===== config.mk =====
export PLATFORM = asap7
export DESIGN_NAME = multicycle_adder
export DESIGN_NICKNAME = d
export VERILOG_FILES = /design/src/rtl/adder_pkg.sv /design/src/rtl/adder_chunk.sv /design/src/rtl/multicycle_adder.sv
export SDC_FILE = /design/constraint.sdc
export NUM_CORES = 1
export LEC_CHECK = 0
export BUFFER_PORTS_ARGS = -buffer_cell BUFx2_ASAP7_75t_R
export CAP_MARGIN = 20
export CORE_MARGIN = 1.5
export CORE_UTILIZATION = 35
export CORNER = TC
export CTS_CLUSTER_DIAMETER = 40
export CTS_CLUSTER_SIZE = 10
export DETAILED_ROUTE_END_ITERATION = 10
export GPL_ROUTABILITY_DRIVEN = 0
export PLACE_DENSITY = 0.65
export SLEW_MARGIN = 20
export SYNTH_ARGS = -nofsm -noshare
export SYNTH_HDL_FRONTEND = slang
export SYNTH_SLANG_ARGS = --single-unit

===== constraint.sdc =====
# times in ps, capacitances in fF
create_clock -name clk -period 820 [get_ports clk]
set_input_delay 123 -clock clk [delete_from_list [all_inputs] [get_ports clk]]
set_output_delay 123 -clock clk [all_outputs]
set_load 10 [all_outputs]

===== src/rtl/adder_pkg.sv =====
// Shared types and sizing helpers for the multicycle add/subtract unit.
package adder_pkg;

  typedef enum logic [1:0] {
    IDLE,
    RUN,
    HOLD
  } state_t;

  // A bad CHUNK is reported by the top level; return 1 here to avoid dividing by zero.
  function automatic int nchunk(input int width, input int chunk);
    return (chunk < 1) ? 1 : width / chunk;
  endfunction

  function automatic int idx_width(input int n);
    return (n > 1) ? $clog2(n) : 1;
  endfunction

endpackage


===== src/rtl/adder_chunk.sv =====
// Combinational ripple of full-adder cells covering one CHUNK-bit slice.
module adder_chunk #(
  parameter int CHUNK = 4
) (
  input  logic [CHUNK-1:0] a,
  input  logic [CHUNK-1:0] b,
  input  logic             cin,
  output logic [CHUNK-1:0] sum,
  output logic             cout,
  output logic             c_msb
);

  logic [CHUNK:0] c;

  always_comb begin
    c    = '0;
    sum  = '0;
    c[0] = cin;
    for (int i = 0; i < CHUNK; i++) begin
      sum[i]   = a[i] ^ b[i] ^ c[i];
      c[i+1]   = (a[i] & b[i]) | (c[i] & (a[i] ^ b[i]));
    end
  end

  assign cout  = c[CHUNK];
  assign c_msb = c[CHUNK-1];

endmodule


===== src/rtl/multicycle_adder.sv =====
// Add/subtract unit resolving one CHUNK-bit slice per clock, with valid/ready on both sides.
module multicycle_adder
  import adder_pkg::*;
#(
  parameter int WIDTH = 16,
  parameter int CHUNK = 4
) (
  input  logic             clk,
  input  logic             rst_n,
  input  logic             in_valid,
  output logic             in_ready,
  input  logic [WIDTH-1:0] a,
  input  logic [WIDTH-1:0] b,
  input  logic             cin,
  input  logic             sub,
  output logic             out_valid,
  input  logic             out_ready,
  output logic [WIDTH-1:0] sum,
  output logic             cout,
  output logic             overflow
);

  localparam int NCHUNK = nchunk(WIDTH, CHUNK);
  localparam int IW     = idx_width(NCHUNK);
  localparam logic [IW-1:0] LAST = IW'(NCHUNK - 1);

  if (CHUNK < 1) begin : g_chunk_check
    $error("multicycle_adder: CHUNK must be at least 1");
  end else if (WIDTH % CHUNK != 0) begin : g_width_check
    $error("multicycle_adder: WIDTH must be a multiple of CHUNK");
  end

  state_t           state;
  state_t           state_next;
  logic [IW-1:0]    idx;
  logic [WIDTH-1:0] a_reg;
  logic [WIDTH-1:0] b_reg;
  logic             carry;
  logic             accept;
  logic [CHUNK-1:0] slice_a;
  logic [CHUNK-1:0] slice_b;
  logic [CHUNK-1:0] slice_sum;
  logic             slice_cout;
  logic             slice_cmsb;

  assign slice_a = a_reg[idx*CHUNK +: CHUNK];
  assign slice_b = b_reg[idx*CHUNK +: CHUNK];
  assign accept  = in_valid && in_ready;

  adder_chunk #(.CHUNK(CHUNK)) u_chunk (
    .a     (slice_a),
    .b     (slice_b),
    .cin   (carry),
    .sum   (slice_sum),
    .cout  (slice_cout),
    .c_msb (slice_cmsb)
  );

  always_ff @(posedge clk or negedge rst_n) begin
    if (!rst_n) state <= IDLE;
    else        state <= state_next;
  end

  always_comb begin
    state_next = state;
    in_ready   = 1'b0;
    out_valid  = 1'b0;
    case (state)
      IDLE: begin
        in_ready = 1'b1;
        if (in_valid) state_next = RUN;
      end
      RUN: begin
        if (idx == LAST) state_next = HOLD;
      end
      HOLD: begin
        out_valid = 1'b1;
        in_ready  = out_ready;
        if (out_ready) state_next = in_valid ? RUN : IDLE;
      end
      default: state_next = IDLE;
    endcase
  end

  // Subtraction is a + ~b + ~borrow, so operands are conditioned once at accept time.
  always_ff @(posedge clk or negedge rst_n) begin
    if (!rst_n) begin
      a_reg    <= '0;
      b_reg    <= '0;
      carry    <= 1'b0;
      idx      <= '0;
      sum      <= '0;
      cout     <= 1'b0;
      overflow <= 1'b0;
    end else if (accept) begin
      a_reg <= a;
      b_reg <= sub ? ~b : b;
      carry <= sub ? ~cin : cin;
      idx   <= '0;
    end else if (state == RUN) begin
      sum[idx*CHUNK +: CHUNK] <= slice_sum;
      carry                   <= slice_cout;
      if (idx == LAST) begin
        cout     <= slice_cout;
        overflow <= slice_cout ^ slice_cmsb;
      end else begin
        idx <= idx + IW'(1);
      end
    end
  end

endmodule


===== asap7_excerpts/config.mk =====
# Some lines of asap7/config.mk
# A value set with ?= is a default, which the design's own settings replace.
export DONT_USE_CELLS          = *x1p*_ASAP7* *xp*_ASAP7*
export DONT_USE_CELLS          += SDF* ICG*
export PLACE_DENSITY ?= 0.60
export MIN_ROUTING_LAYER       ?= M2
export MIN_CLK_ROUTING_LAYER   ?= M4
export MAX_ROUTING_LAYER       ?= M7

===== asap7_excerpts/tech.lef =====
# Some lines of asap7/lef/asap7_tech_1x_201209.lef
LAYER M2
  TYPE ROUTING ;
  DIRECTION HORIZONTAL ;
  WIDTH 0.018 ;
  PITCH 0.045 0.036 ;
END M2
LAYER M3
  TYPE ROUTING ;
  DIRECTION VERTICAL ;
  PITCH 0.036 ;
  WIDTH 0.018 ;
END M3
LAYER M4
  TYPE ROUTING ;
  DIRECTION HORIZONTAL ;
  PITCH 0.048 ;
  WIDTH 0.024 ;
END M4
LAYER M5
  TYPE ROUTING ;
  DIRECTION VERTICAL ;
  PITCH 0.048 ;
  WIDTH 0.024 ;
END M5
LAYER M6
  TYPE ROUTING ;
  DIRECTION HORIZONTAL ;
  PITCH 0.064 ;
  WIDTH 0.032 ;
END M6
LAYER M7
  TYPE ROUTING ;
  DIRECTION VERTICAL ;
  PITCH 0.064 ;
  WIDTH 0.032 ;
  TYPE ROUTING ;
  DIRECTION VERTICAL ;
END M7
# Some lines of asap7/lef/asap7sc7p5t_28_R_1x_220121a.lef
SITE asap7sc7p5t
  CLASS CORE ;
  SIZE 0.054 BY 0.270 ;
END asap7sc7p5t

===== asap7_excerpts/setRC.tcl =====
# Some lines of asap7/setRC.tcl
# Resistance in kohm and capacitance in fF, per um of wire. Final timing uses extracted values instead.
set_layer_rc -layer M2 -resistance 4.62311E-02 -capacitance 1.84542E-01
set_layer_rc -layer M3 -resistance 3.63251E-02 -capacitance 1.53955E-01
set_layer_rc -layer M4 -resistance 2.03083E-02 -capacitance 1.89434E-01
set_layer_rc -layer M5 -resistance 1.93005E-02 -capacitance 1.71593E-01
set_layer_rc -layer M6 -resistance 1.18619E-02 -capacitance 1.76146E-01
set_layer_rc -layer M7 -resistance 1.25311E-02 -capacitance 1.47030E-01
set_wire_rc -signal -resistance 3.23151E-02 -capacitance 1.73323E-01
set_wire_rc -clock -resistance 5.13971E-02 -capacitance 1.44549E-01

===== asap7_excerpts/cells.lib =====
/* An excerpt, not the whole library; the values are those that the flow read. It holds, for a
   selection of cell families, the type with the most instances after synthesis (run 1). Some cells
   of the worst setup path after layout (run 1) are included. Some of that path's arcs have their
   delay table, with only the index points near the path's slews and loads. Where several tables fit
   an arc's edges, the slowest sets its delay; tables that set no delay on this path are left out.
   All files have the units and conditions of the first. Other cells, attributes and tables are
   omitted. */
/* asap7/lib/NLDM/asap7sc7p5t_AO_RVT_TT_nldm_211120.lib.gz */
library (asap7sc7p5t_AO_RVT_TT_nldm_211120) {
  delay_model : table_lookup;
  capacitive_load_unit (1,ff);
  leakage_power_unit : "1pW";
  time_unit : "1ps";
  voltage_unit : "1V";
  nom_temperature : 25;
  nom_voltage : 0.7;
  operating_conditions (PVT_0P7V_25C) {
    process : 1;
    temperature : 25;
    voltage : 0.7;
  }
  lu_table_template (delay_template_7x7_x1) {
    variable_1 : input_net_transition;
    variable_2 : total_output_net_capacitance;
  }
  cell (AO21x1_ASAP7_75t_R) {
    area : 0.08748;
    leakage_power () {
      value : 121.333;
    }
    pin (Y) {
      direction : output;
      function : "(A1 * A2) + (B)";
    }
    pin (A1) {
      direction : input;
      capacitance : 0.556025;
    }
    pin (A2) {
      direction : input;
      capacitance : 0.57002;
    }
    pin (B) {
      direction : input;
      capacitance : 0.570737;
    }
  }
  cell (AOI21x1_ASAP7_75t_R) {
    area : 0.11664;
    pin (Y) {
      direction : output;
      function : "(!A1 * !B) + (!A2 * !B)";
      timing () {
        related_pin : "B";
        timing_sense : negative_unate;
        timing_type : combinational;
        when : "(A1 * !A2)";
        cell_rise (delay_template_7x7_x1) {
          index_1 ("5, 10, 20");
          index_2 ("0.72, 1.44, 2.88");
          values ( \
            "10.2761, 13.1697, 18.8431", \
            "11.7541, 14.7002, 20.4118", \
            "14.8806, 17.9231, 23.5692" \
          );
        }
      }
    }
    pin (A1) {
      direction : input;
      capacitance : 1.11252;
    }
    pin (A2) {
      direction : input;
      capacitance : 0.963289;
    }
    pin (B) {
      direction : input;
      capacitance : 1.13437;
    }
  }
}
/* asap7/lib/NLDM/asap7sc7p5t_INVBUF_RVT_TT_nldm_220122.lib.gz */
library (asap7sc7p5t_INVBUF_RVT_TT_nldm_211120) {
  lu_table_template (delay_template_7x7_x1) {
    variable_1 : input_net_transition;
    variable_2 : total_output_net_capacitance;
  }
  cell (INVx1_ASAP7_75t_R) {
    area : 0.04374;
    leakage_power () {
      value : 51.1588;
    }
    pin (Y) {
      direction : output;
      function : "!A";
      timing () {
        related_pin : "A";
        timing_sense : negative_unate;
        timing_type : combinational;
        cell_fall (delay_template_7x7_x1) {
          index_1 ("10, 20, 40, 80, 160, 320");
          index_2 ("1.44, 2.88, 5.76, 11.52");
          values ( \
            "10.1596, 14.8368, 24.1492, 42.761", \
            "13.3743, 18.4017, 27.697, 46.399", \
            "17.8226, 24.5832, 35.049, 53.655", \
            "23.7179, 33.1966, 47.1425, 68.0362", \
            "31.2389, 44.3655, 63.7283, 92.1292", \
            "40.4989, 58.5851, 85.3283, 124.678" \
          );
        }
      }
    }
    pin (A) {
      direction : input;
      capacitance : 0.619928;
    }
  }
}
/* asap7/lib/NLDM/asap7sc7p5t_OA_RVT_TT_nldm_211120.lib.gz */
library (asap7sc7p5t_OA_RVT_TT_nldm_211120) {
  lu_table_template (delay_template_7x7_x1) {
    variable_1 : input_net_transition;
    variable_2 : total_output_net_capacitance;
  }
  cell (OA211x2_ASAP7_75t_R) {
    area : 0.11664;
    pin (Y) {
      direction : output;
      function : "(A1 * B * C) + (A2 * B * C)";
      timing () {
        related_pin : "C";
        timing_sense : positive_unate;
        timing_type : combinational;
        when : "(A1 * A2 * B)";
        cell_fall (delay_template_7x7_x1) {
          index_1 ("40, 80, 160");
          index_2 ("1.44, 2.88, 5.76");
          values ( \
            "49.774, 53.8421, 60.2916", \
            "64.0913, 68.2256, 74.6866", \
            "86.499, 91.0953, 98.195" \
          );
        }
      }
    }
    pin (A1) {
      direction : input;
      capacitance : 0.488092;
    }
    pin (A2) {
      direction : input;
      capacitance : 0.516908;
    }
    pin (B) {
      direction : input;
      capacitance : 0.393812;
    }
    pin (C) {
      direction : input;
      capacitance : 0.404454;
    }
  }
}
/* asap7/lib/NLDM/asap7sc7p5t_SEQ_RVT_TT_nldm_220123.lib */
library (asap7sc7p5t_SEQ_RVT_TT_nldm_220123) {
  lu_table_template (delay_template_7x7) {
    variable_1 : input_net_transition;
    variable_2 : total_output_net_capacitance;
  }
  cell (DFFASRHQNx1_ASAP7_75t_R) {
    area : 0.37908;
    leakage_power () {
      value : 288.555;
    }
    pin (QN) {
      direction : output;
      function : "IQN";
      timing () {
        related_pin : "CLK";
        timing_sense : non_unate;
        timing_type : rising_edge;
        cell_rise (delay_template_7x7) {
          index_1 ("10, 20, 40");
          index_2 ("11.52, 23.04, 46.08");
          values ( \
            "105.117, 151.12, 242.151", \
            "108.496, 154.343, 245.679", \
            "114.05, 160.054, 251.087" \
          );
        }
      }
    }
    pin (CLK) {
      direction : input;
      capacitance : 0.462899;
    }
    pin (D) {
      direction : input;
      capacitance : 0.561679;
    }
    pin (RESETN) {
      direction : input;
      capacitance : 0.73979;
    }
    pin (SETN) {
      direction : input;
      capacitance : 1.07945;
    }
    ff (IQN,IQNN) {
      clear : "!SETN";
      clocked_on : "CLK";
      next_state : "!D";
      preset : "!RESETN";
    }
  }
}
/* asap7/lib/NLDM/asap7sc7p5t_SIMPLE_RVT_TT_nldm_211120.lib.gz */
library (asap7sc7p5t_SIMPLE_RVT_TT_nldm_211120) {
  lu_table_template (delay_template_7x7_x1) {
    variable_1 : input_net_transition;
    variable_2 : total_output_net_capacitance;
  }
  cell (AND2x2_ASAP7_75t_R) {
    area : 0.08748;
    leakage_power () {
      value : 149.786;
    }
    pin (Y) {
      direction : output;
      function : "(A * B)";
    }
    pin (A) {
      direction : input;
      capacitance : 0.483326;
    }
    pin (B) {
      direction : input;
      capacitance : 0.526322;
    }
  }
  cell (AND5x1_ASAP7_75t_R) {
    area : 0.11664;
    pin (Y) {
      direction : output;
      function : "(A * B * C * D * E)";
      timing () {
        related_pin : "E";
        timing_sense : positive_unate;
        timing_type : combinational;
        cell_fall (delay_template_7x7_x1) {
          index_1 ("40, 80");
          index_2 ("5.76, 11.52, 23.04");
          values ( \
            "52.0948, 71.025, 108.492", \
            "63.3427, 82.2868, 119.781" \
          );
        }
      }
    }
    pin (A) {
      direction : input;
      capacitance : 0.515454;
    }
    pin (B) {
      direction : input;
      capacitance : 0.467662;
    }
    pin (C) {
      direction : input;
      capacitance : 0.466734;
    }
    pin (D) {
      direction : input;
      capacitance : 0.468173;
    }
    pin (E) {
      direction : input;
      capacitance : 0.505024;
    }
  }
  cell (FAx1_ASAP7_75t_R) {
    area : 0.20412;
    pin (CON) {
      direction : output;
      function : "(!A * !B) + (!A * !CI) + (!B * !CI)";
      timing () {
        related_pin : "B";
        timing_sense : negative_unate;
        timing_type : combinational;
        when : "(A * !CI)";
        cell_fall (delay_template_7x7_x1) {
          index_1 ("10, 20, 40");
          index_2 ("1.44, 2.88");
          values ( \
            "21.5257, 29.8683", \
            "24.7767, 33.1976", \
            "31.0518, 39.6323" \
          );
        }
      }
    }
    pin (SN) {
      direction : output;
      function : "(A * B * !CI) + (A * !B * CI) + (!A * B * CI) + (!A * !B * !CI)";
    }
    pin (A) {
      direction : input;
      capacitance : 1.82696;
    }
    pin (B) {
      direction : input;
      capacitance : 1.99671;
    }
    pin (CI) {
      direction : input;
      capacitance : 1.49446;
    }
  }
  cell (NOR2x1_ASAP7_75t_R) {
    area : 0.08748;
    pin (Y) {
      direction : output;
      function : "(!A * !B)";
      timing () {
        related_pin : "A";
        timing_sense : negative_unate;
        timing_type : combinational;
        cell_rise (delay_template_7x7_x1) {
          index_1 ("10, 20, 40");
          index_2 ("1.44, 2.88, 5.76");
          values ( \
            "13.9278, 19.6124, 30.8605", \
            "16.6966, 22.4117, 33.688", \
            "20.6124, 27.3509, 39.1046" \
          );
        }
      }
    }
    pin (A) {
      direction : input;
      capacitance : 1.00136;
    }
    pin (B) {
      direction : input;
      capacitance : 1.01718;
    }
  }
}

Use of the excerpt's cells after synthesis (run 1)

Instances and area:

| cell             | number | area (um2) |
|---|---|---|
| DFFASRHQNx1      | 55     | 20.849 |
| INVx1            | 42     | 1.837 |
| AO21x1           | 25     | 2.187 |
| AOI21x1          | 22     | 2.566 |
| AND2x2           | 19     | 1.662 |
| NOR2x1           | 17     | 1.487 |
| AND5x1           | 12     | 1.400 |
| OA211x2          | 12     | 1.400 |
| FAx1             | 4      | 0.816 |
| other types (18) | 95     | 10.512 |
| all cells        | 303    | 44.717 |

Cell delays on the worst setup path of the routed design (run 1)

Extracted parasitics: loads include the wires, and delays are computed at the effective capacitance, not at the whole load.

Kind: register to register
Clock arrival at the launching flip-flop: 58.9 ps

Arcs:

| cell        | arc       | edges        | input wire delay (ps) | input slew (ps) | load capacitance (fF) | arc delay (ps) | output arrival (ps) |
|---|---|---|---|---|---|---|---|
| DFFASRHQNx1 | CLK -> QN | rise -> rise | 0.0                   | 30.5            | 13.69                 | 119.3          | 178.2 |
| INVx1       | A -> Y    | rise -> fall | 1.8                   | 135.1           | 9.87                  | 76.6           | 256.6 |
| OA211x2     | C -> Y    | fall -> fall | 0.6                   | 100.7           | 1.09                  | 68.8           | 326.1 |
| NOR2x1      | A -> Y    | fall -> rise | 0.1                   | 18.4            | 2.06                  | 18.6           | 344.8 |
| FAx1        | B -> CON  | rise -> fall | 0.2                   | 24.1            | 1.52                  | 26.5           | 371.5 |
| FAx1        | CI -> CON | fall -> rise | 0.1                   | 35.7            | 0.67                  | 27.7           | 399.3 |
| INVx1       | A -> Y    | rise -> fall | 0.0                   | 38.4            | 1.54                  | 17.9           | 417.2 |
| FAx1        | CI -> CON | fall -> rise | 0.1                   | 19.8            | 1.75                  | 31.4           | 448.7 |
| INVx1       | A -> Y    | rise -> fall | 0.1                   | 49.8            | 1.95                  | 21.8           | 470.6 |
| FAx1        | A -> SN   | fall -> fall | 0.1                   | 25.2            | 2.48                  | 75.9           | 546.7 |
| AND5x1      | E -> Y    | fall -> fall | 0.4                   | 77.1            | 1.36                  | 48.0           | 595.0 |
| AOI21x1     | B -> Y    | fall -> rise | 0.2                   | 15.0            | 0.77                  | 13.5           | 608.7 |

Data arrival time: 608.8 ps
Data required time: 861.9 ps
Setup slack: 253.1 ps

==> run_results.csv, run 1 <==
group,metric,value,unit
clock_tree,ctsRootBufferMaster,"BUFx4",
clock_tree,htree_levels,2,
sta,rsz0062_at_grt,"no",
setup_path,slowest_delay,119,ps
clock_tree,cts_hold_buf,0,
routing,first_pass_iters,4,
floorplan,die_w,14.3,um
floorplan,io-pin-count,58,
routing,drt.antenna.violating_nets,0,
hold_path,hold_path.class,"input pin to asynchronous set/reset pin",
setup_path,required,862,ps
routing,m4_length,59,um
layout,fillers,647,
clock_tree,clk_latency,60,ps
synth,synth-xor-area-share,0.0646,
layout,seq_area,20.8,um2
setup_path,reg2regPathDepth,11,
outcome,outcome,"complete, no violations",
sta,finalHoldViolCount,0,
synth,netlist_instances,303,
layout,fin_cells,484,
clock_tree,cts_resized,0,
placed_design,dp.cells,474,
sta,setup_ws,253,ps
setup_path,cp_num_buf_inv,3,
global_route,grt_pass1_vias,2711,
run,drv_cap,0,
synth,synthFlopType,"DFFASRHQNx1",
setup_path,timing.rr.start,"idx[0]",
clock_tree,clk_pin_slew,31,ps
routing,viasPerCell,5.96,
placed_design,place_ws,255,ps
global_route,grt_max_degree,56,
synth,synthDistinctLibCells,27,
sta,period_needed,567,ps
layout,final_nets,443,
clock_tree,cts.sinks,55,
clock_tree,clk_path_buf_depth,2,
layout,multi_input_area,19.6,um2
setup_path,cp_top_family,"adder cells",
synth,synth_top_area_share,0.466,
synth,synth_compound_area_frac,0.189,
power_and_ir_drop,power,0.524,mW
sta,finalCritPeriodShare,0.691,
clock_tree,post-cts-setup-buffers,0,
global_route,track_usage,0.0491,
sta,fmax,1760,MHz
routing,dr_total_vias,2887,
setup_path,crit_slowest_cell,"DFFASRHQNx1",
synth,netlist_top_cells_area,"DFFASRHQNx1 (47%), XNOR2x2 (6.1%), AOI21x1 (5.7%)",
setup_path,r2r_slack,253,ps
placed_design,io_buffers,57,
global_route,grt_pass1_wl,1360,um
routing,maxUsedRoutingLayer,"M5",
routing,drt-total-wl,803,um
setup_path,worstPathCellList,"INVx1 > OA211x2 > NOR2x1 > FAx1 > FAx1 > INVx1 > FAx1 > INVx1 > FAx1 > AND5x1 > AOI21x1",
routing,drt_iter0_markers,87,
placed_design,dp_hpwl,625,um
clock_tree,cts_tree,"done",
setup_path,critPathKind,"flop to flop",
routing,drt-m2-wl,330,um
layout,layout-drive-gt1-share,0.341,
synth,synth_top_area_cell,"DFFASRHQNx1",
sta,tightest_slew,236,ps
synth,syn-cell-area,44.7,um2
synth,synth.most_common_cell,"DFFASRHQNx1",
layout,syn_to_final_growth,17.9,%
sta,finalMaxSlewViolations,0,
layout,antennaDiodeCount,0,
routing,wl_m3,386,um
power_and_ir_drop,p_leak,32.5,nW
synth,synth_comb_area_leader,"compound AO/OA/AOI/OAI gates",
setup_path,crit_arrival,609,ps
synth,synth.top_cells.by_count,"DFFASRHQNx1 (55), INVx1 (42), AO21x1 (25), AOI21x1 (22)",
setup_path,r2r-end,"sum[11]",
floorplan,floorplan.rows,41,
setup_path,startpoint,"idx[0]",
setup_path,crit_top_cell,"FAx1",
synth,yosysWarnings,1,
floorplan,core-area,125,um2
routing,route.detailed.drc,0,
setup_path,cp_max_fo,20,
sta,setup_viol,0,
routing,wl_per_cell,1.66,um
setup_path,cp-start-kind,"flop",
setup_path,end_kind,"flop",
synth,synth_seq_cells,55,
global_route,gr-total-overflow,0,
synth,syn_avg_cell_area,0.148,um2
clock_tree,numCtsBuffers,5,
floorplan,dieArea,205,um2
synth,synth_fa_ha_area_frac,0.0183,
synth,seq_area_frac_synth,0.466,
sta,relSlewSlack,0.264,
power_and_ir_drop,irDropWorstVdd,0.00448,V
floorplan,initial_utilization,0.358,
sta,tns,0,ps
floorplan,fp.dieH,14.3,um
sta,fin_skew,3.89,ps
synth,synth_simple_gate_area_frac,0.166,
synth,ys_async_sr_fraction,1.00,
power_and_ir_drop,p_per_area,9940,nW/um2
## report_power, final
group	internal, mW	switching, mW	total, mW
registers	0.139	0.0408	0.180
clock network	0.0128	0.0260	0.0388
logic	0.126	0.180	0.306
## per-layer routing
metal	vias up	GRT usage
M7	-	0
M6	0	0
M5	0	0.0130
M4	30	0.0175
M3	146	0.0913
M2	1584	0.119
M1	1127	-
## through the flow
stage          instance area, um2  hold slack, ps  utilization
4_1_cts                      52.1            57.4        0.417
6_report                     52.7            55.0        0.422
2_1_floorplan                47.1            56.2            -
5_1_grt                      52.7            51.9        0.422
3_3_place_gp                 51.4            58.5        0.411
3_5_place_dp                 51.4            58.8        0.411
## cells by family after synthesis
kind of cell               Yosys count
AOI/OAI and AO/OA                   80
other                                1
and+or+nand+nor                     79
adders and majority gates            4
buffers and inverters               66
DFF                                 55
xor gates and xnor gates            18
## how the worst max path moves through the flow
stage,depth (start not counted),endpoint
final,11,sum[11]
after global routing,11,sum[11]
after CTS,11,sum[11]
after floorplan,13,sum[7]
after detailed placement,11,sum[11]
after global placement,11,sum[7]
## layout by cell type (no fill, tap or decap), drive strengths merged
cell type | netlist | final
BUF | 23 | 65
AND5 | 12 | 12
INV | 43 | 46
AOI21 | 22 | 22
OA21 | 10 | 10
AND4 | 6 | 6
OA211 | 12 | 12
AO21 | 33 | 33
FA | 4 | 4
OR4 | 4 | 4
TIEHI | 1 | 55
AND3 | 1 | 1
AND2 | 19 | 19
OAI21 | 1 | 1
NOR2 | 17 | 17
OR3 | 1 | 1
XOR2 | 1 | 1
DFFASRHQN | 55 | 55
XNOR2 | 17 | 17
AO32 | 1 | 1
NAND2 | 19 | 19
AO31 | 1 | 1
## final cells by class
class / instances / share of cell area
sequential: 55 / 0.395
multi-input combinational: 181 / 0.371
tie: 55 / 0.0456
clock buffer: 5 / 0.00968
timing repair buffer: 60 / 0.0926
tap: 82 / 0.0453
clock inverter: 3 / 0.00442
inverter: 43 / 0.0359
Power figures use the tool's default switching activity.
==> run 2: changes to the inputs <==
ABC_AREA = 1   (was unset)
clock period = 580 ps   (was 820 ps; I/O delays follow)
==> run 2 against run 1 <==
Against the previous run:
- total power rose by 41%
- largest cell class unchanged
- core utilization rose by 1.5 points
- fmax rose by 8.6%
- combinational power rose by 46%
- final cell count rose by 3.5%
- first-iteration DRC count fell by 52%
==> run_results.csv, run 2 <==
group,metric,value,unit
outcome,outcome,"complete, no violations",
routing,wl_per_cell,1.65,um
power_and_ir_drop,seq_power_share,0.306,
power_and_ir_drop,p_per_area,13500,nW/um2
sta,fmax,1920,MHz
setup_path,end_kind,"flop",
routing,drt_iter0_markers,42,
clock_tree,clk_latency,60,ps
synth,syn-cell-area,45.1,um2
setup_path,cp_max_fo,9,
clock_tree,post-cts-setup-buffers,0,
global_route,gr-total-overflow,0,
synth,synth.top_cells.by_count,"OAI21x1 (58), DFFASRHQNx1 (55), INVx1 (55), NAND2x1 (46), XNOR2x2 (17)",
synth,synth_compound_area_frac,0.225,
power_and_ir_drop,power.internal,0.358,mW
setup_path,worstPathCellList,"INVx1 > NOR2x1 > AOI22x1 > AND2x2 > FAx1 > FAx1 > INVx1 > FAx1 > INVx1 > FAx1 > OR3x1 > NAND2x1",
synth,synth_top_area_cell,"DFFASRHQNx1",
synth,synthFlopType,"DFFASRHQNx1",
routing,drt.antenna.violating_nets,0,
hold_path,hold_path.class,"input pin to asynchronous set/reset pin",
floorplan,dieArea,206,um2
clock_tree,cts_tree,"done",
layout,final_nets,460,
setup_path,cp_num_buf_inv,3,
synth,netlist_instances,309,
floorplan,initial_utilization,0.361,
setup_path,reg2regPathDepth,12,
setup_path,r2r-end,"sum[3]",
synth,synth_simple_gate_area_frac,0.150,
sta,fin_skew,3.57,ps
placed_design,io_buffers,57,
synth,syn_avg_cell_area,0.146,um2
sta,finalCritPeriodShare,0.900,
routing,drt-total-wl,826,um
clock_tree,cts.sinks,55,
layout,antennaDiodeCount,0,
setup_path,timing.rr.start,"idx[1]",
clock_tree,numCtsBuffers,5,
power_and_ir_drop,power,0.737,mW
global_route,track_usage,0.0510,
floorplan,floorplan.rows,41,
sta,setup_viol,0,
routing,dr_total_vias,2845,
clock_tree,clk_path_buf_depth,2,
routing,first_pass_iters,2,
sta,finalMaxSlewViolations,0,
power_and_ir_drop,p_sw_frac,0.513,
power_and_ir_drop,power_switching,0.378,mW
clock_tree,htree_levels,2,
synth,synth-xor-area-share,0.0641,
synth,synthDistinctLibCells,22,
synth,seq_area_frac_synth,0.463,
sta,relSlewSlack,0.364,
layout,final_common_cell,"OAI21x1",
sta,tns,0,ps
routing,viasPerCell,5.68,
global_route,grt_max_degree,56,
layout,syn_to_final_growth,21.3,%
setup_path,cp_top_family,"adder cells",
power_and_ir_drop,p_leak,32.3,nW
sta,rsz0062_at_grt,"no",
power_and_ir_drop,irDropWorstVdd,0.00578,V
synth,ys_async_sr_fraction,1.00,
clock_tree,clk_pin_slew,29,ps
clock_tree,cts_resized,0,
synth,synth_seq_cells,55,
setup_path,required,624,ps
power_and_ir_drop,combPwrFrac,0.607,
floorplan,io-pin-count,58,
setup_path,slowest_delay,96,ps
run,drv_cap,0,
sta,finalHoldViolCount,0,
routing,route.detailed.drc,0,
layout,layout-drive-gt1-share,0.224,
floorplan,fp.dieH,14.3,um
global_route,grt_pass1_vias,2751,
sta,tightest_slew,204,ps
synth,synth.most_common_cell,"OAI21x1",
floorplan,core-area,125,um2
synth,synth_fa_ha_area_frac,0.0181,
setup_path,cp-start-kind,"flop",
sta,period_needed,522,ps
setup_path,critPathKind,"flop to flop",
synth,netlist_top_cells_area,"DFFASRHQNx1 (46%), OAI21x1 (15%), NAND2x1 (8.9%)",
synth,synth_top_area_share,0.463,
placed_design,dp_hpwl,664,um
setup_path,crit_top_cell,"FAx1",
synth,synth_comb_area_leader,"compound AO/OA/AOI/OAI gates",
power_and_ir_drop,power.share.clock,0.087,
setup_path,r2r_slack,58,ps
synth,yosysWarnings,1,
setup_path,crit_slowest_cell,"DFFASRHQNx1",
global_route,grt_pass1_wl,1380,um
floorplan,die_w,14.3,um
clock_tree,cts_hold_buf,0,
setup_path,crit_arrival,566,ps
layout,layout_common_cells,"OAI21x1 (58), BUFx2 (57), INVx1 (55), DFFASRHQNx1 (55), TIEHIx1 (55)",
layout,final_core_util,0.438,
clock_tree,ctsRootBufferMaster,"BUFx4",
[run 2: worst max path at each step]
stage / from / end / slack (ps) / depth (start not counted)
CTS: idx[1] / sum[3] / 56 / 12
detailed placement: idx[1] / sum[3] / 59 / 12
floorplan: idx[0] / sum[3] / 100 / 14
global placement: idx[1] / sum[3] / 70 / 12
global route: idx[1] / sum[3] / 30 / 12
finish: idx[1] / sum[3] / 58 / 12
[run 2: per-stage QoR]
| step | std cells | cell area, um2 | hold slack, ps | worst slack, ps |
|---|---|---|---|---|
| CTS | 499 | 54.1 | 42.7 | 56.0 |
| global placement | 491 | 53.1 | 56.7 | 69.7 |
| floorplan | 363 | 47.4 | 54.9 | 100 |
| finish | 501 | 54.7 | 27.1 | 58.1 |
| global route | 501 | 54.7 | 26.4 | 30.0 |
| detailed placement | 491 | 53.1 | 57.2 | 59.5 |
[run 2: worst reg2reg max path, stage delays in order (launching register included)]
cell	delay (ps)
DFFASRHQNx1	96
INVx1	37
NOR2x1	51
AOI22x1	30
AND2x2	28
FAx1	22
FAx1	28
INVx1	18
FAx1	31
INVx1	21
FAx1	87
OR3x1	46
NAND2x1	12
[run 2: cell families after synthesis]
logic type               Yosys count
buffers and inverters             70
flip-flops                        55
adder cells (fa/ha/maj)            4
AO/OA/AOI/OAI                     85
other                              1
XOR/XNOR                          18
AND/OR/NAND/NOR                   76
[run 2: final cells by class]
class / instances / area, um2
sequential: 55 / 20.8
clock inverter: 1 / 0.0729
inverter: 56 / 2.48
multi-input combinational: 183 / 20.6
tap: 82 / 2.39
clock buffer: 7 / 0.889
fill: 660 / 70.3
tie: 55 / 2.41
timing repair buffer: 62 / 4.97
[run 2: metal layers]
metal	global-route usage	vias to the layer above	wire, um
M7	0	-	0
M6	0	0	0
M5	0.0229	0	45
M4	0.0178	37	60
M3	0.0953	117	391
M2	0.116	1568	328
M1	-	1123	-
[run 2: power groups by stage]
stage | registers [mW] | clock network, mW | logic [mW]
after floorplan | 0.219 | 0 | 0.397
after global placement | 0.230 | 0 | 0.447
after detailed placement | 0.231 | 0 | 0.450
after CTS | 0.227 | 0.0653 | 0.450
after global routing | 0.230 | 0.0688 | 0.473
final | 0.225 | 0.0643 | 0.447
==> run 3: changes to the inputs <==
BUFFER_PORTS_ARGS = unset   (was -buffer_cell BUFx2_ASAP7_75t_R)
DONT_BUFFER_PORTS = 1   (was unset)
PLACE_DENSITY = 0.6   (was 0.65)
==> run 3 against run 2 <==
Against the previous run:
- critical path depth unchanged
- worst setup slack worse by 6.0 ps
- sequential power about the same
- routed wire length up 2.8%
- total power down 3.9%
- final cell count down 11%
==> run_results.csv, run 3 (synthesized netlist as in run 2, its figures left out) <==
group,metric,value,unit
outcome,outcome,"complete, no violations",
setup_path,critPathKind,"flop to flop",
floorplan,io-pin-count,58,
sta,tightest_slew,195,ps
sta,setup_ws,52.1,ps
floorplan,initial_utilization,0.361,
power_and_ir_drop,combPwrFrac,0.596,
routing,drt-m2-wl,340,um
sta,finalHoldViolCount,0,
setup_path,cp-endpoint,"sum[3]",
clock_tree,ctsRootBufferMaster,"BUFx4",
global_route,grt_pass1_vias,2504,
layout,layout_common_cells,"OAI21x1 (58), INVx1 (55), DFFASRHQNx1 (55), TIEHIx1 (55), NAND2x1 (46)",
floorplan,core-area,125,um2
sta,rsz0062_at_grt,"no",
sta,relSlewSlack,0.390,
clock_tree,cts.sinks,55,
sta,hold_ws,24.4,ps
layout,fin_cells,445,
hold_path,min_path_cells,2,
placed_design,io_buffers,0,
layout,final_common_cell,"OAI21x1",
floorplan,die_w,14.3,um
routing,drt_iter0_markers,74,
placed_design,dp_hpwl,668,um
layout,final_nets,404,
setup_path,cp-start-kind,"flop",
placed_design,dp.cells,434,
routing,viasPerCell,6.04,
power_and_ir_drop,power.share.clock,0.085,
power_and_ir_drop,p_per_area,14000,nW/um2
clock_tree,clk_path_buf_depth,2,
sta,setup_viol,0,
floorplan,floorplan.rows,41,
routing,m4_length,64,um
setup_path,end_kind,"flop",
setup_path,required,624,ps
global_route,track_usage,0.0513,
sta,period_needed,528,ps
global_route,grt_pass1_wl,1360,um
setup_path,r2r_slack,52,ps
routing,dr_total_vias,2688,
power_and_ir_drop,power.internal,0.333,mW
power_and_ir_drop,power_switching,0.375,mW
layout,antennaDiodeCount,0,
clock_tree,post-cts-setup-buffers,0,
setup_path,crit_top_cell,"FAx1",
setup_path,timing.rr.start,"idx[1]",
sta,finalCritPeriodShare,0.910,
routing,first_pass_iters,3,
power_and_ir_drop,irDropWorstVdd,0.00497,V
floorplan,fp.dieH,14.3,um
power_and_ir_drop,seq_power_share,0.319,
clock_tree,numCtsBuffers,5,
clock_tree,cts_tree,"done",
sta,fmax,1890,MHz
setup_path,r2r-end,"sum[3]",
floorplan,dieArea,206,um2
routing,wl_per_cell,1.91,um
placed_design,place_ws,58.3,ps
clock_tree,clk_pin_slew,31,ps
hold_path,hold_path.class,"input pin to flop",
setup_path,worstPathCellList,"INVx1 > NOR2x1 > AOI22x1 > AND2x2 > FAx1 > FAx1 > INVx1 > FAx1 > INVx1 > FAx1 > OR3x1 > NAND2x1",
setup_path,crit_arrival,572,ps
run,drv_cap,0,
power_and_ir_drop,p_leak,28.1,nW
routing,drt.antenna.violating_nets,0,
routing,wl_m3,403,um
routing,route.detailed.drc,0,
clock_tree,clk_latency,61,ps
global_route,grt_max_degree,56,
setup_path,startpoint,"idx[1]",
sta,fin_skew,4.29,ps
clock_tree,htree_levels,2,
layout,syn_to_final_growth,12.1,%
sta,tns,0,ps
global_route,gr-total-overflow,0,
setup_path,cp_max_fo,9,
hold_path,min_from,"a[0]",
power_and_ir_drop,p_sw_frac,0.529,
routing,drt-total-wl,849,um
setup_path,crit_slowest_cell,"DFFASRHQNx1",
setup_path,slowest_delay,97,ps
layout,layout-drive-gt1-share,0.105,
sta,finalMaxSlewViolations,0,
setup_path,reg2regPathDepth,12,
## run 3: cell types whose count changed in the layout (fill, tap and decap cells not counted), sizes merged
cell,delta
BUF,-57
INV,+1
## run 3: area by class of cell
class                      instances  area (um2)
sequential                        55        20.8
multi-input combinational        183        20.6
timing repair buffer               6       0.919
tap                               82        2.39
inverter                          56        2.48
tie                               55        2.41
clock inverter                     2       0.190
clock buffer                       6       0.685
fill                             662        74.4
## run 3: power groups by stage
stage | Clock, mW | Combinational, mW | Sequential [mW]
after floorplan | 0 | 0.397 | 0.219
after global placement | 0 | 0.421 | 0.229
after detailed placement | 0 | 0.423 | 0.230
after CTS | 0.0622 | 0.427 | 0.227
after global routing | 0.0649 | 0.446 | 0.230
final | 0.0604 | 0.422 | 0.226
## run 3: through the flow
stage	util	area, um2	total power [mW]
finish	0.404	50.5	0.708
global route	0.404	50.5	0.741
CTS	0.400	49.9	0.716
detailed placement	0.392	49.0	0.654
global placement	0.392	49.0	0.650
floorplan	-	47.4	0.615
## run 3: worst min-delay path by stage
stage	endpoint	slack, ps
after global placement	sum[4]	57
after global routing	a_reg[2]	22
final	a_reg[0]	24
after floorplan	a_reg[10]	55
after detailed placement	a_reg[10]	57
after CTS	a_reg[0]	23
## run 3: metal layers
layer	track usage	up-vias	part of all wire
M7	0	-	0
M4	0.0170	41	0.075
M3	0.0954	131	0.47
M6	0	0	0
M2	0.120	1505	0.40
M1	-	1011	-
M5	0.0202	0	0.049
## run 3: repair_timing
| item | 4_1_cts | 5_1_grt |
|---|---|---|
| hold buffers | 1 | 0 |
| endpoints found under the hold margin | 55 | 0 |
| resized for setup | 0 | 0 |
## run 3: worst max-delay path, delay by kind of cell (launching register included)
kind	cells	cell delay, ps
flops	1	97
compound gates	1	29
fa+ha+maj	4	170
buf+inv	3	77
simple gates	4	136
